### src/rtl/ci_pkg.sv
// Shared types and width helpers for the CI window-mean stage.
package ci_pkg;

  typedef enum logic [1:0] {
    IDLE = 2'd0,
    ACC  = 2'd1,
    DIV  = 2'd2
  } ci_state_e;

  // Width needed to hold the sum of `size` unsigned values of `width` bits.
  function automatic int unsigned sum_width(input int unsigned width,
                                            input int unsigned size);
    return width + $clog2(size);
  endfunction

endpackage

### src/rtl/ci_serial_div.sv
// Bit-serial restoring divider by a constant: one quotient bit per cycle,
// MSB first, N cycles after i_load. o_quot/o_done describe the step being
// taken this cycle so the caller can register the final quotient on the
// same edge that completes the division.
module ci_serial_div #(
  parameter int unsigned N       = 13,
  parameter int unsigned DIVISOR = 25,
  parameter int unsigned QW      = N
) (
  input  logic          i_clk,
  input  logic          i_rst_n,
  input  logic          i_load,
  input  logic [N-1:0]  i_dividend,
  output logic [QW-1:0] o_quot,
  output logic          o_done
);

  localparam int unsigned RW = $clog2(DIVISOR) + 1;
  localparam int unsigned CW = $clog2(N + 1);
  localparam logic [RW:0] DIV_C = (RW + 1)'(DIVISOR);

  logic [RW-1:0] rem_q, rem_d;
  logic [N-1:0]  quo_q, quo_d;
  logic [CW-1:0] cnt_q;
  logic          active_q;
  logic [RW:0]   trial;
  logic          fits;

  // One restoring step: shift the next dividend bit into the remainder,
  // subtract the divisor when it fits, and shift the quotient bit in.
  always_comb begin
    trial  = {rem_q, quo_q[N-1]};
    fits   = (trial >= DIV_C);
    rem_d  = fits ? RW'(trial - DIV_C) : RW'(trial);
    quo_d  = {quo_q[N-2:0], fits};
    o_quot = quo_d[QW-1:0];
    o_done = active_q && (cnt_q == CW'(N - 1));
  end

  // Dividend and quotient share one shift register; the counter bounds the run.
  always_ff @(posedge i_clk or negedge i_rst_n) begin
    if (!i_rst_n) begin
      rem_q    <= '0;
      quo_q    <= '0;
      cnt_q    <= '0;
      active_q <= 1'b0;
    end else if (i_load) begin
      rem_q    <= '0;
      quo_q    <= i_dividend;
      cnt_q    <= '0;
      active_q <= 1'b1;
    end else if (active_q) begin
      rem_q <= rem_d;
      quo_q <= quo_d;
      cnt_q <= cnt_q + CW'(1);
      if (o_done) begin
        active_q <= 1'b0;
      end
    end
  end

endmodule

### src/rtl/ci_window_mean.sv
// Serial window sum, divide-by-SIZE mean and centre-vs-mean compare.
// Results are registered and announced with a one-cycle o_valid pulse.
module ci_window_mean
  import ci_pkg::*;
#(
  parameter  int unsigned WIDTH  = 8,
  parameter  int unsigned SIZE   = 25,
  parameter  int unsigned CENTER = 12,
  localparam int unsigned SUM_W  = sum_width(WIDTH, SIZE)
) (
  input  logic             i_clk,
  input  logic             i_rst_n,
  input  logic             i_start,
  input  logic [WIDTH-1:0] i_win [SIZE],
  output logic             o_busy,
  output logic             o_valid,
  output logic [SUM_W-1:0] o_sum,
  output logic [WIDTH-1:0] o_mean,
  output logic             o_ci
);

  localparam int unsigned IW = $clog2(SIZE);

  ci_state_e        state_q;
  logic [IW-1:0]    idx_q;
  logic [SUM_W-1:0] acc_q, acc_d;
  logic [WIDTH-1:0] center_q;
  logic             busy_q, valid_q, ci_q;
  logic [SUM_W-1:0] sum_q;
  logic [WIDTH-1:0] mean_q;
  logic             last_add;
  logic             div_load;
  logic [WIDTH-1:0] div_quot;
  logic             div_done;

  // Next accumulator value and the hand-off into the divider on the last add.
  always_comb begin
    acc_d    = acc_q + SUM_W'(i_win[idx_q]);
    last_add = (idx_q == IW'(SIZE - 1));
    div_load = (state_q == ACC) && last_add;
  end

  ci_serial_div #(
    .N       (SUM_W),
    .DIVISOR (SIZE),
    .QW      (WIDTH)
  ) u_div (
    .i_clk      (i_clk),
    .i_rst_n    (i_rst_n),
    .i_load     (div_load),
    .i_dividend (acc_d),
    .o_quot     (div_quot),
    .o_done     (div_done)
  );

  // Control FSM with accumulator and registered result outputs.
  always_ff @(posedge i_clk or negedge i_rst_n) begin
    if (!i_rst_n) begin
      state_q  <= IDLE;
      idx_q    <= '0;
      acc_q    <= '0;
      center_q <= '0;
      busy_q   <= 1'b0;
      valid_q  <= 1'b0;
      sum_q    <= '0;
      mean_q   <= '0;
      ci_q     <= 1'b0;
    end else begin
      valid_q <= 1'b0;
      case (state_q)
        IDLE: begin
          if (i_start) begin
            center_q <= i_win[CENTER];
            acc_q    <= '0;
            idx_q    <= '0;
            busy_q   <= 1'b1;
            state_q  <= ACC;
          end
        end
        ACC: begin
          acc_q <= acc_d;
          if (last_add) begin
            idx_q   <= '0;
            state_q <= DIV;
          end else begin
            idx_q <= idx_q + IW'(1);
          end
        end
        DIV: begin
          if (div_done) begin
            sum_q   <= acc_q;
            mean_q  <= div_quot;
            ci_q    <= (center_q >= div_quot);
            valid_q <= 1'b1;
            busy_q  <= 1'b0;
            state_q <= IDLE;
          end
        end
        default: state_q <= IDLE;
      endcase
    end
  end

  assign o_busy  = busy_q;
  assign o_valid = valid_q;
  assign o_sum   = sum_q;
  assign o_mean  = mean_q;
  assign o_ci    = ci_q;

endmodule

### config.mk
export PLATFORM = asap7
export DESIGN_NAME = ci_window_mean
export DESIGN_NICKNAME = d
export VERILOG_FILES = /design/src/rtl/ci_pkg.sv /design/src/rtl/ci_serial_div.sv /design/src/rtl/ci_window_mean.sv
export SDC_FILE = /design/constraint.sdc
export NUM_CORES = 1
export LEC_CHECK = 0
export ABC_AREA = 1
export BUFFER_PORTS_ARGS = -buffer_cell BUFx2_ASAP7_75t_R
export CAP_MARGIN = 20
export CORE_UTILIZATION = 35
export CORNER = TC
export CTS_CLUSTER_SIZE = 25
export DETAILED_ROUTE_END_ITERATION = 8
export PLACE_DENSITY = 0.64
export SLEW_MARGIN = 20
export SYNTH_ARGS = -nofsm -noshare
export SYNTH_HDL_FRONTEND = slang
export SYNTH_SLANG_ARGS = --single-unit
### constraint.sdc
# times in ps, capacitances in fF
create_clock -name i_clk -period 1082 [get_ports i_clk]
set_input_delay 162.3 -clock i_clk [delete_from_list [all_inputs] [get_ports i_clk]]
set_output_delay 162.3 -clock i_clk [all_outputs]
set_load 2 [all_outputs]
==> results of run 1 <==
==> registers in the layout, summed over array words and instances (netlist names) <==
name,count
o_ci,1
o_busy,1
idx_q,5
center_q,8
acc_q,13
u_div.quo_q,13
state_q,2
u_div.active_q,1
u_div.rem_q,6
u_div.cnt_q,4
o_mean,8
o_sum,13
o_valid,1
==> worst min-delay path by stage <==
stage | start | to | slack, ps | cells after the start
2_1_floorplan | acc_q[3] | acc_q[3] | 56 | 1
3_3_place_gp | acc_q[3] | acc_q[3] | 58 | 1
3_5_place_dp | acc_q[3] | acc_q[3] | 58 | 1
4_1_cts | acc_q[3] | acc_q[3] | 58 | 1
5_1_grt | acc_q[3] | acc_q[3] | 59 | 1
6_report | acc_q[3] | acc_q[3] | 58 | 1
==> power by group through the flow <==
stage               clock network, mW  registers [mW]  logic, mW
floorplan                           0           0.145      0.492
global placement                    0           0.153      0.538
detailed placement                  0           0.153      0.542
CTS                            0.0525           0.151      0.542
global route                   0.0556           0.153      0.573
finish                         0.0519           0.151      0.545
==> metal layers <==
layer / vias up / wire, µm / global-route usage, %
M7: - / 0 / 0
M1: 3196 / - / -
M2: 4380 / 946 / 18.5
M4: 114 / 331 / 5.25
M6: 2 / 0 / 0
M5: 4 / 118 / 2.44
M3: 467 / 1180 / 16.7
==> logic make-up (layout without fill, tap and decap cells) <==
family,count (synthesis),count (layout),share of synthesized area (%)
xor gates and xnor gates,16,16,2.55
buffers and inverters,161,356,10.7
DFF,76,76,28.3
and+or+nand+nor,247,247,22.2
other,1,76,0.0430
adders and majority gates,1,1,0.201
AOI/OAI and AO/OA,325,325,36.0
==> cell type report <==
| type | count | area, µm² |
|---|---|---|
| Clock buffer | 13 | 1.34 |
| Clock inverter | 3 | 0.248 |
| Fill cell | 1559 | 162 |
| Inverter | 104 | 4.74 |
| Multi-Input combinational cell | 589 | 62.0 |
| Sequential cell | 76 | 28.8 |
| Tap cell | 124 | 3.62 |
| Tie cell | 76 | 3.32 |
| Timing Repair Buffer | 236 | 18.7 |
==> Yosys cell counts, types with 2 or more instances <==
library cell,instances,share of area (%)
AO22x1,5,0.64
AOI22x1,13,1.9
OA22x2,2,0.29
XNOR2x2,3,0.47
INVx1,99,4.3
OR3x1,5,0.43
AND2x2,7,0.60
AO21x1,54,4.6
NAND3x1,4,0.63
AOI211x1,2,0.34
OAI22x1,9,1.3
INVx4,2,0.17
BUFx4f,6,0.69
BUFx6f,8,1.1
BUFx12f,5,1.3
NAND2x1,37,3.2
OA21x2,54,5.4
AND3x1,34,2.9
AOI21x1,31,3.6
OR2x2,12,1.0
NOR2x1,135,12
NAND2x2,7,1.0
BUFx2,26,1.9
OA211x2,3,0.34
DFFASRHQNx1,76,28
BUFx3,12,1.0
OAI21x1,142,16
NOR2x2,4,0.57
XOR2x2,11,1.7
AO32x1,7,0.80
AO221x1,2,0.29
==> critical path: stages, from the launching register on <==
cell	delay, ps
DFFASRHQNx1	78
INVx4	62
BUFx3	90
NOR2x1	30
OAI21x1	20
OAI21x1	13
NOR2x1	20
NOR2x1	18
OAI21x1	24
XOR2x2	43
NOR2x2	16
NAND2x1	12
OAI21x1	35
NAND2x2	19
XOR2x1	31
OAI21x1	15
==> impl_metrics.yaml, run 1 <==
status:
  outcome: "finished, final reports clean"
min_path:
  hold_class: "reg -> reg"
placed_design:
  preCtsSetupSlack_ps: 433
  dpl_cell_area_um2: 120
  dp_hpwl_um: 2060
  port_buffers: 226
  gp_congestion: 0.567
  dp.cells: 1200
sta:
  relSlewSlack_pct: 36.4
  min_period_over_period_pct: 53.7
  fin_ws_ps: 501
  skew_ps: 4.75
  hold_ws_ps: 57.9
  fmax_mhz: 1720
  layout_min_cycle_time_ps: 581
  drv_slew: 0
  finalHoldViolations: 0
  tightest_slew_ps: 204
  fin_tns_setup_ps: 0
  rsz0062_at_grt: "no"
  setup_violations: 0
floorplan:
  initial_core_util_pct: 35.7
  die_h_um: 19.0
  die_w_um: 19.0
  fp.coreArea_um2: 285
  ioPinCount: 227
  dieArea_um2: 363
  rows: 62
critical_path:
  cp_data_required_time_ps: 1125
  worstSetupEndpoint: "u_div.quo_q[10]"
  critPathCaptureType: "register"
  start_kind: "register"
  r2r-start: "idx_q[0]"
  critical_path_class: "reg -> reg"
  reg2reg_setup_slack_ps: 501
  r2r_end: "u_div.quo_q[10]"
  crit_path_max_fanout: 57
  cp.arrival_ps: 624
  r2r_cells: 15
  crit_start: "idx_q[0]"
power:
  p_total_mw: 0.747
  p_sw_share_pct: 49.1
  p_sw_mw: 0.367
  vdd_drop_max_v: 0.00161
  clkPwrFrac_pct: 7.0
  p_int_mw: 0.380
  pwr-share-comb_pct: 72.9
  seq_power_share_pct: 20.2
  p_leak_nw: 84.7
  pwr_density_cell_mw_per_mm2: 6080
cells_and_area:
  diodes: 0
  fin_nets: 1296
  final_common_cell: "BUFx2"
  finish.instance_area_um2: 123
  final_core_util_pct: 43.1
  final_cells: 1221
  area_growth_syn_to_layout_pct: 20.8
  final_cell_mix: "BUFx2 (229), OAI21x1 (142), NOR2x1 (135)"
  drive_gt1_share_pct: 32.8
clocking:
  cts_max_path_buffers: 2
  cts_buffers: 9
  cts_resized: 0
  cts.clk_slew.worst_paths_ps: 25
  clockRootBuffer: "BUFx4"
  clock_latency_ps: 65
  clock_sinks: 76
  tritoncts: "built"
  htree_levels: 3
  cts_hold_buf: 0
  cts_setup_buffers: 0
global_routing:
  grt_pass1_vias: 7850
  gr-total-overflow: 0
  grt_pass1_wl_um: 4010
  grtUsageTotal_pct: 8.72
  grt_max_degree: 106
drt:
  viasPerCell: 6.69
  firstDrtPassIters: 4
  wl_per_cell_um: 2.11
  wl_um: 2580
  vias: 8163
  drc_errors: 0
  drt_iter0_markers: 163
  drtAntennaViolNets: 0
yosys:
  syn-cell-area_um2: 102
  syn_inst: 827
  ys.flop_type: "DFFASRHQNx1"
  avgSynthCellArea_um2: 0.123
  synthArstFlopShare_pct: 100
  synth-warning-count: 1
  synth-seq-cells: 76
  synth.distinct_cells: 41
  yosysSeqAreaShare_pct: 28.3
run:
  maxCapViolCount: 0
Power figures use the tool's default switching activity.
==> inputs of run 2 (changes only) <==
--- a/config.mk
+++ b/config.mk
@@ -12,7 +12,7 @@
 export CORNER = TC
 export CTS_CLUSTER_SIZE = 25
 export DETAILED_ROUTE_END_ITERATION = 8
-export PLACE_DENSITY = 0.64
+export PLACE_DENSITY = 0.66
 export SLEW_MARGIN = 20
 export SYNTH_ARGS = -nofsm -noshare
 export SYNTH_HDL_FRONTEND = slang
==> constraint.sdc (replaced) <==
# times in ps, capacitances in fF
create_clock -name i_clk -period 478 [get_ports i_clk]
set_input_delay 71.7 -clock i_clk [delete_from_list [all_inputs] [get_ports i_clk]]
set_output_delay 71.7 -clock i_clk [all_outputs]
set_load 2 [all_outputs]
==> run 2 against run 1 <==
Effect of this change: clock skew shrank 0.35 ps; combinational power grew 140%; via count grew 2.9%; hold slack lost 37 ps; clock-buffer cell count shrank 1; non-clock buffer count grew 37; sequential power grew 120%; cell count grew 3.0%; total power grew 140%; global-route usage grew 0.12 points; critical path depth grew 2; die area is the same.
==> impl_metrics.yaml, run 2 (synthesized netlist as in run 1, its figures left out) <==
floorplan:
  die_h_um: 19.0
  dieArea_um2: 363
  initial_core_util_pct: 35.7
  die_w_um: 19.0
  fp.coreArea_um2: 285
  rows: 62
  ioPinCount: 227
drt:
  vias: 8400
  drc_errors: 0
  drtAntennaViolNets: 0
  wl_per_cell_um: 2.14
  drt_iter0_markers: 176
  wl_m3_um: 1210
  dr_wl_m4_um: 380
  viasPerCell: 6.68
  wl_um: 2690
  wl_m2_um: 985
  firstDrtPassIters: 4
status:
  outcome: "finished, final reports clean"
power:
  p_leak_nw: 92.0
  p_total_mw: 1.78
  vdd_drop_max_v: 0.00414
  pwr_density_cell_mw_per_mm2: 14000
sta:
  rsz0062_at_grt: "yes"
  finalHoldViolations: 0
  hold_ws_ps: 21.4
  drv_slew: 0
  fmax_mhz: 2120
  tightest_slew_ps: 166
  relSlewSlack_pct: 48.1
  layout_min_cycle_time_ps: 471
  min_period_over_period_pct: 98.5
  setup_violations: 0
  skew_ps: 4.40
global_routing:
  grt_pass1_wl_um: 4070
  grt_pass1_vias: 7922
  grtUsageTotal_pct: 8.84
  grt_max_degree: 77
  gr-total-overflow: 0
run:
  maxCapViolCount: 0
cells_and_area:
  final_core_util_pct: 44.9
  drive_gt1_share_pct: 35.8
  fin_nets: 1333
  area_growth_syn_to_layout_pct: 25.6
  final_common_cell: "BUFx2"
  diodes: 0
  final_cell_mix: "BUFx2 (226), OAI21x1 (142), NOR2x1 (128)"
placed_design:
  port_buffers: 226
  gp_congestion: 0.564
  dp_hpwl_um: 2150
critical_path:
  cp_data_required_time_ps: 523
  crit_path_max_fanout: 31
  critPathCaptureType: "register"
  critical_path_class: "reg -> reg"
  cp.arrival_ps: 515
  start_kind: "register"
clocking:
  cts_buffers: 9
  tritoncts: "built"
  cts_hold_buf: 0
  clock_sinks: 76
  cts.clk_slew.worst_paths_ps: 25
  clock_latency_ps: 66
  htree_levels: 3
  cts_max_path_buffers: 2
  clockRootBuffer: "BUFx4"
min_path:
  hold_class: "in -> async"
run 2: metrics by stage:
step	setup slack, ps	TNS (ps)	area, µm²	instances
2_1_floorplan	3.18	0	105	902
3_3_place_gp	11.6	0	123	1224
3_5_place_dp	6.73	0	123	1224
4_1_cts	4.98	0	124	1240
5_1_grt	-7.59	-38.6	128	1258
6_report	7.38	0	128	1258
run 2: report_power, final:
part / internal, mW / switching [mW] / leakage [nW] / total, mW
Sequential: 0.282 / 0.0528 / 13.5 / 0.335
Clock: 0.0638 / 0.0699 / 2.38 / 0.134
Combinational: 0.578 / 0.736 / 76.2 / 1.31
run 2: area by class of cell:
cell class / instances / area, µm²
clock inverters: 4 / 0.335
fillers: 1555 / 157
repair buffers: 273 / 23.0
flip-flops and latches: 76 / 28.8
well taps: 124 / 3.62
inverters: 104 / 4.77
multi-input cells: 589 / 62.4
tie cells: 76 / 3.32
clock buffers: 12 / 1.53
run 2: path summary, 6_finish.rpt:
kind                       startpoint          end  slack, ps  cells after the start
max in group asynchronous     i_rst_n   state_q[0]        356                      4
min reg2reg                  acc_q[3]     acc_q[3]         58                      1
min                           i_rst_n    o_sum[11]         21                      2
max reg2reg                  idx_q[0]    acc_q[11]          7                     17
max                          idx_q[0]    acc_q[11]          7                     17
min in group i_clk          i_win[97]  center_q[1]         27                      2
run 2: timing repair:
item	in CTS	in global routing
setup buffers	0	13
gates resized for setup	0	20
setup endpoints to repair	0	12
run 2: metal layers:
layer  part of all wire (%)  track usage [%]  up-vias
M7                        0                0        -
M6                        0                0        0
M5                      4.1             2.40        0
M4                       14             5.53       99
M3                       45             16.4      553
M2                       37             19.3     4479
M1                        -                -     3269
run 2: worst max-delay path: stages (launching register included):
cell         delay [ps]
DFFASRHQNx1          89
BUFx4f               42
BUFx12f              28
OAI21x1              23
NOR2x1               15
OAI21x1              17
NOR2x1               16
OAI21x1              21
INVx1                13
OAI21x1              25
NAND2x2              19
NOR2x2               15
NAND2x1              12
OAI21x1              35
NAND2x2              18
OAI21x1              16
NAND2x1              16
OAI21x1              14
==> inputs of run 3 (changes only) <==
--- a/config.mk
+++ b/config.mk
@@ -8,6 +8,7 @@
 export ABC_AREA = 1
 export BUFFER_PORTS_ARGS = -buffer_cell BUFx2_ASAP7_75t_R
 export CAP_MARGIN = 20
+export CORE_ASPECT_RATIO = 1.1
 export CORE_UTILIZATION = 35
 export CORNER = TC
 export CTS_CLUSTER_SIZE = 25
==> run 3 against run 2 <==
Effect of this change: the run now ends with negative setup slack unresolved; core utilization fell by 0.32 points; clock skew rose by 0.34 ps; sequential cell count did not move; die area barely moved; final area fell by 0.87%; total power fell by 0.68%; global-route usage fell by 0.21 points; register-to-register slack got worse by 10 ps; clock power fell by 4%; routed wire length fell by 2.8%; via count fell by 1.3%; highest routed layer unchanged.
==> impl_metrics.yaml, run 3 (synthesized netlist as in run 1, its figures left out) <==
clocking:
  tritoncts: "built"
  clockRootBuffer: "BUFx4"
  cts_max_path_buffers: 2
  cts_buffers: 9
  cts.clk_slew.worst_paths_ps: 25
  cts_hold_buf: 0
  htree_levels: 3
  clock_sinks: 76
  clock_latency_ps: 64
cells_and_area:
  area_growth_syn_to_layout_pct: 24.5
  diodes: 0
  fin_nets: 1330
  drive_gt1_share_pct: 34.9
  final_core_util_pct: 44.6
  n_fill_cell: 1507
  final_cell_mix: "BUFx2 (228), OAI21x1 (142), NOR2x1 (135)"
  final_common_cell: "BUFx2"
global_routing:
  gr-total-overflow: 0
  grt_pass1_vias: 7860
  grt_pass1_wl_um: 4020
  grt_max_degree: 50
  grtUsageTotal_pct: 8.63
run:
  maxCapViolCount: 0
floorplan:
  die_w_um: 18.3
  rows: 65
  ioPinCount: 227
  fp.coreArea_um2: 284
  dieArea_um2: 363
  die_h_um: 19.9
  initial_core_util_pct: 35.8
drt:
  firstDrtPassIters: 3
  vias: 8287
  drtAntennaViolNets: 0
  wl_per_cell_um: 2.07
  drt_iter0_markers: 98
  drc_errors: 0
  viasPerCell: 6.57
  wl_um: 2610
placed_design:
  preCtsSetupSlack_ps: 5.91
  gp_congestion: 0.576
  port_buffers: 226
  dp_hpwl_um: 2120
sta:
  fin_tns_setup_ps: -6.97
  layout_min_cycle_time_ps: 481
  fmax_mhz: 2080
  rsz0062_at_grt: "yes"
  drv_slew: 0
  tightest_slew_ps: 218
  relSlewSlack_pct: 32.0
  fin_ws_ps: -2.95
  hold_ws_ps: 28.1
  setup_violations: 4
  finalHoldViolations: 0
  skew_ps: 4.74
  min_period_over_period_pct: 101
critical_path:
  cpPeakStageDelay_ps: 88
  worstPathCellList: "BUFx10, BUFx16f, OAI21x1, OAI21x1, OAI21x1, NOR2x1, OAI21x1, INVx1, OAI21x1, BUFx3, OAI21x1, AOI21x1, OAI21x1, NAND2x1, XOR2x2, OAI21x1"
  cp.arrival_ps: 524
  critical_path_class: "reg -> reg"
  crit_top_cell: "OAI21x1"
  crit_path_max_fanout: 41
  cp_slowest_cell: "DFFASRHQNx1"
  start_kind: "register"
  critPathCaptureType: "register"
  cp_data_required_time_ps: 521
min_path:
  hold_class: "in -> reg"
status:
  violations: "negative setup slack"
  outcome: "complete, but fails checks"
power:
  p_total_mw: 1.77
  p_leak_nw: 90.2
  pwr_density_cell_mw_per_mm2: 14000
  vdd_drop_max_v: 0.00518
## run 3: cell types whose count changed in the layout (fill, tap and decap cells not counted), sizes merged
cell / change
INV: -1
BUF: -2
## run 3: layer usage
layer	vias up	wire length, µm	global-route usage (%)	part of all wire (%)
M7	-	0	0	0
M6	0	0	0	0
M5	0	117	2.11	4.5
M4	113	339	4.80	13
M3	520	1190	16.4	46
M2	4391	964	19.0	37
M1	3263	-	-	-
## run 3: area by class of cell
cell class	instances	area [µm²]	area share, %
Sequential cell	76	28.8	22.7
Clock inverter	2	0.190	0.150
Inverter	104	4.75	3.75
Multi-Input combinational cell	589	62.1	49.0
Clock buffer	14	1.62	1.28
Tie cell	76	3.32	2.62
Timing Repair inverter	1	0.0583	0.0460
Tap cell	130	3.79	2.99
Timing Repair Buffer	269	22.0	17.4
## run 3: final timing paths
check	start	end	slack, ps	cells after the start
max	idx_q[0]	acc_q[9]	-3	16
min	i_win[97]	center_q[1]	28	2
max reg2reg	idx_q[0]	acc_q[9]	-3	16
min reg2reg	acc_q[3]	acc_q[3]	58	1
max in group asynchronous	i_rst_n	center_q[3]	325	2
min in group asynchronous	i_rst_n	o_sum[2]	47	1
## run 3: power by group
| group | internal [mW] | total, mW | switching, mW |
|---|---|---|---|
| clock network | 0.0628 | 0.128 | 0.0657 |
| registers | 0.282 | 0.334 | 0.0517 |
| logic | 0.579 | 1.31 | 0.729 |
| total | 0.924 | 1.77 | 0.847 |
## run 3: worst max-delay path: cells and delay by family (launching register included)
family / cells / cell delay, ps
compound gates: 9 / 169
buf+inv: 4 / 104
flops: 1 / 88
simple gates: 2 / 39
xor+xnor: 1 / 32
## run 3: what timing repair did
item / 4_1_cts / 5_1_grt
gates resized for setup: 0 / 12
setup buffers: 0 / 11
endpoints found under the setup margin: 0 / 16
## run 3: metrics by stage
stage	instance area, µm²	cells
6_report	127	1261
5_1_grt	127	1261
4_1_cts	125	1247
3_5_place_dp	123	1231
3_3_place_gp	123	1231
2_1_floorplan	105	902
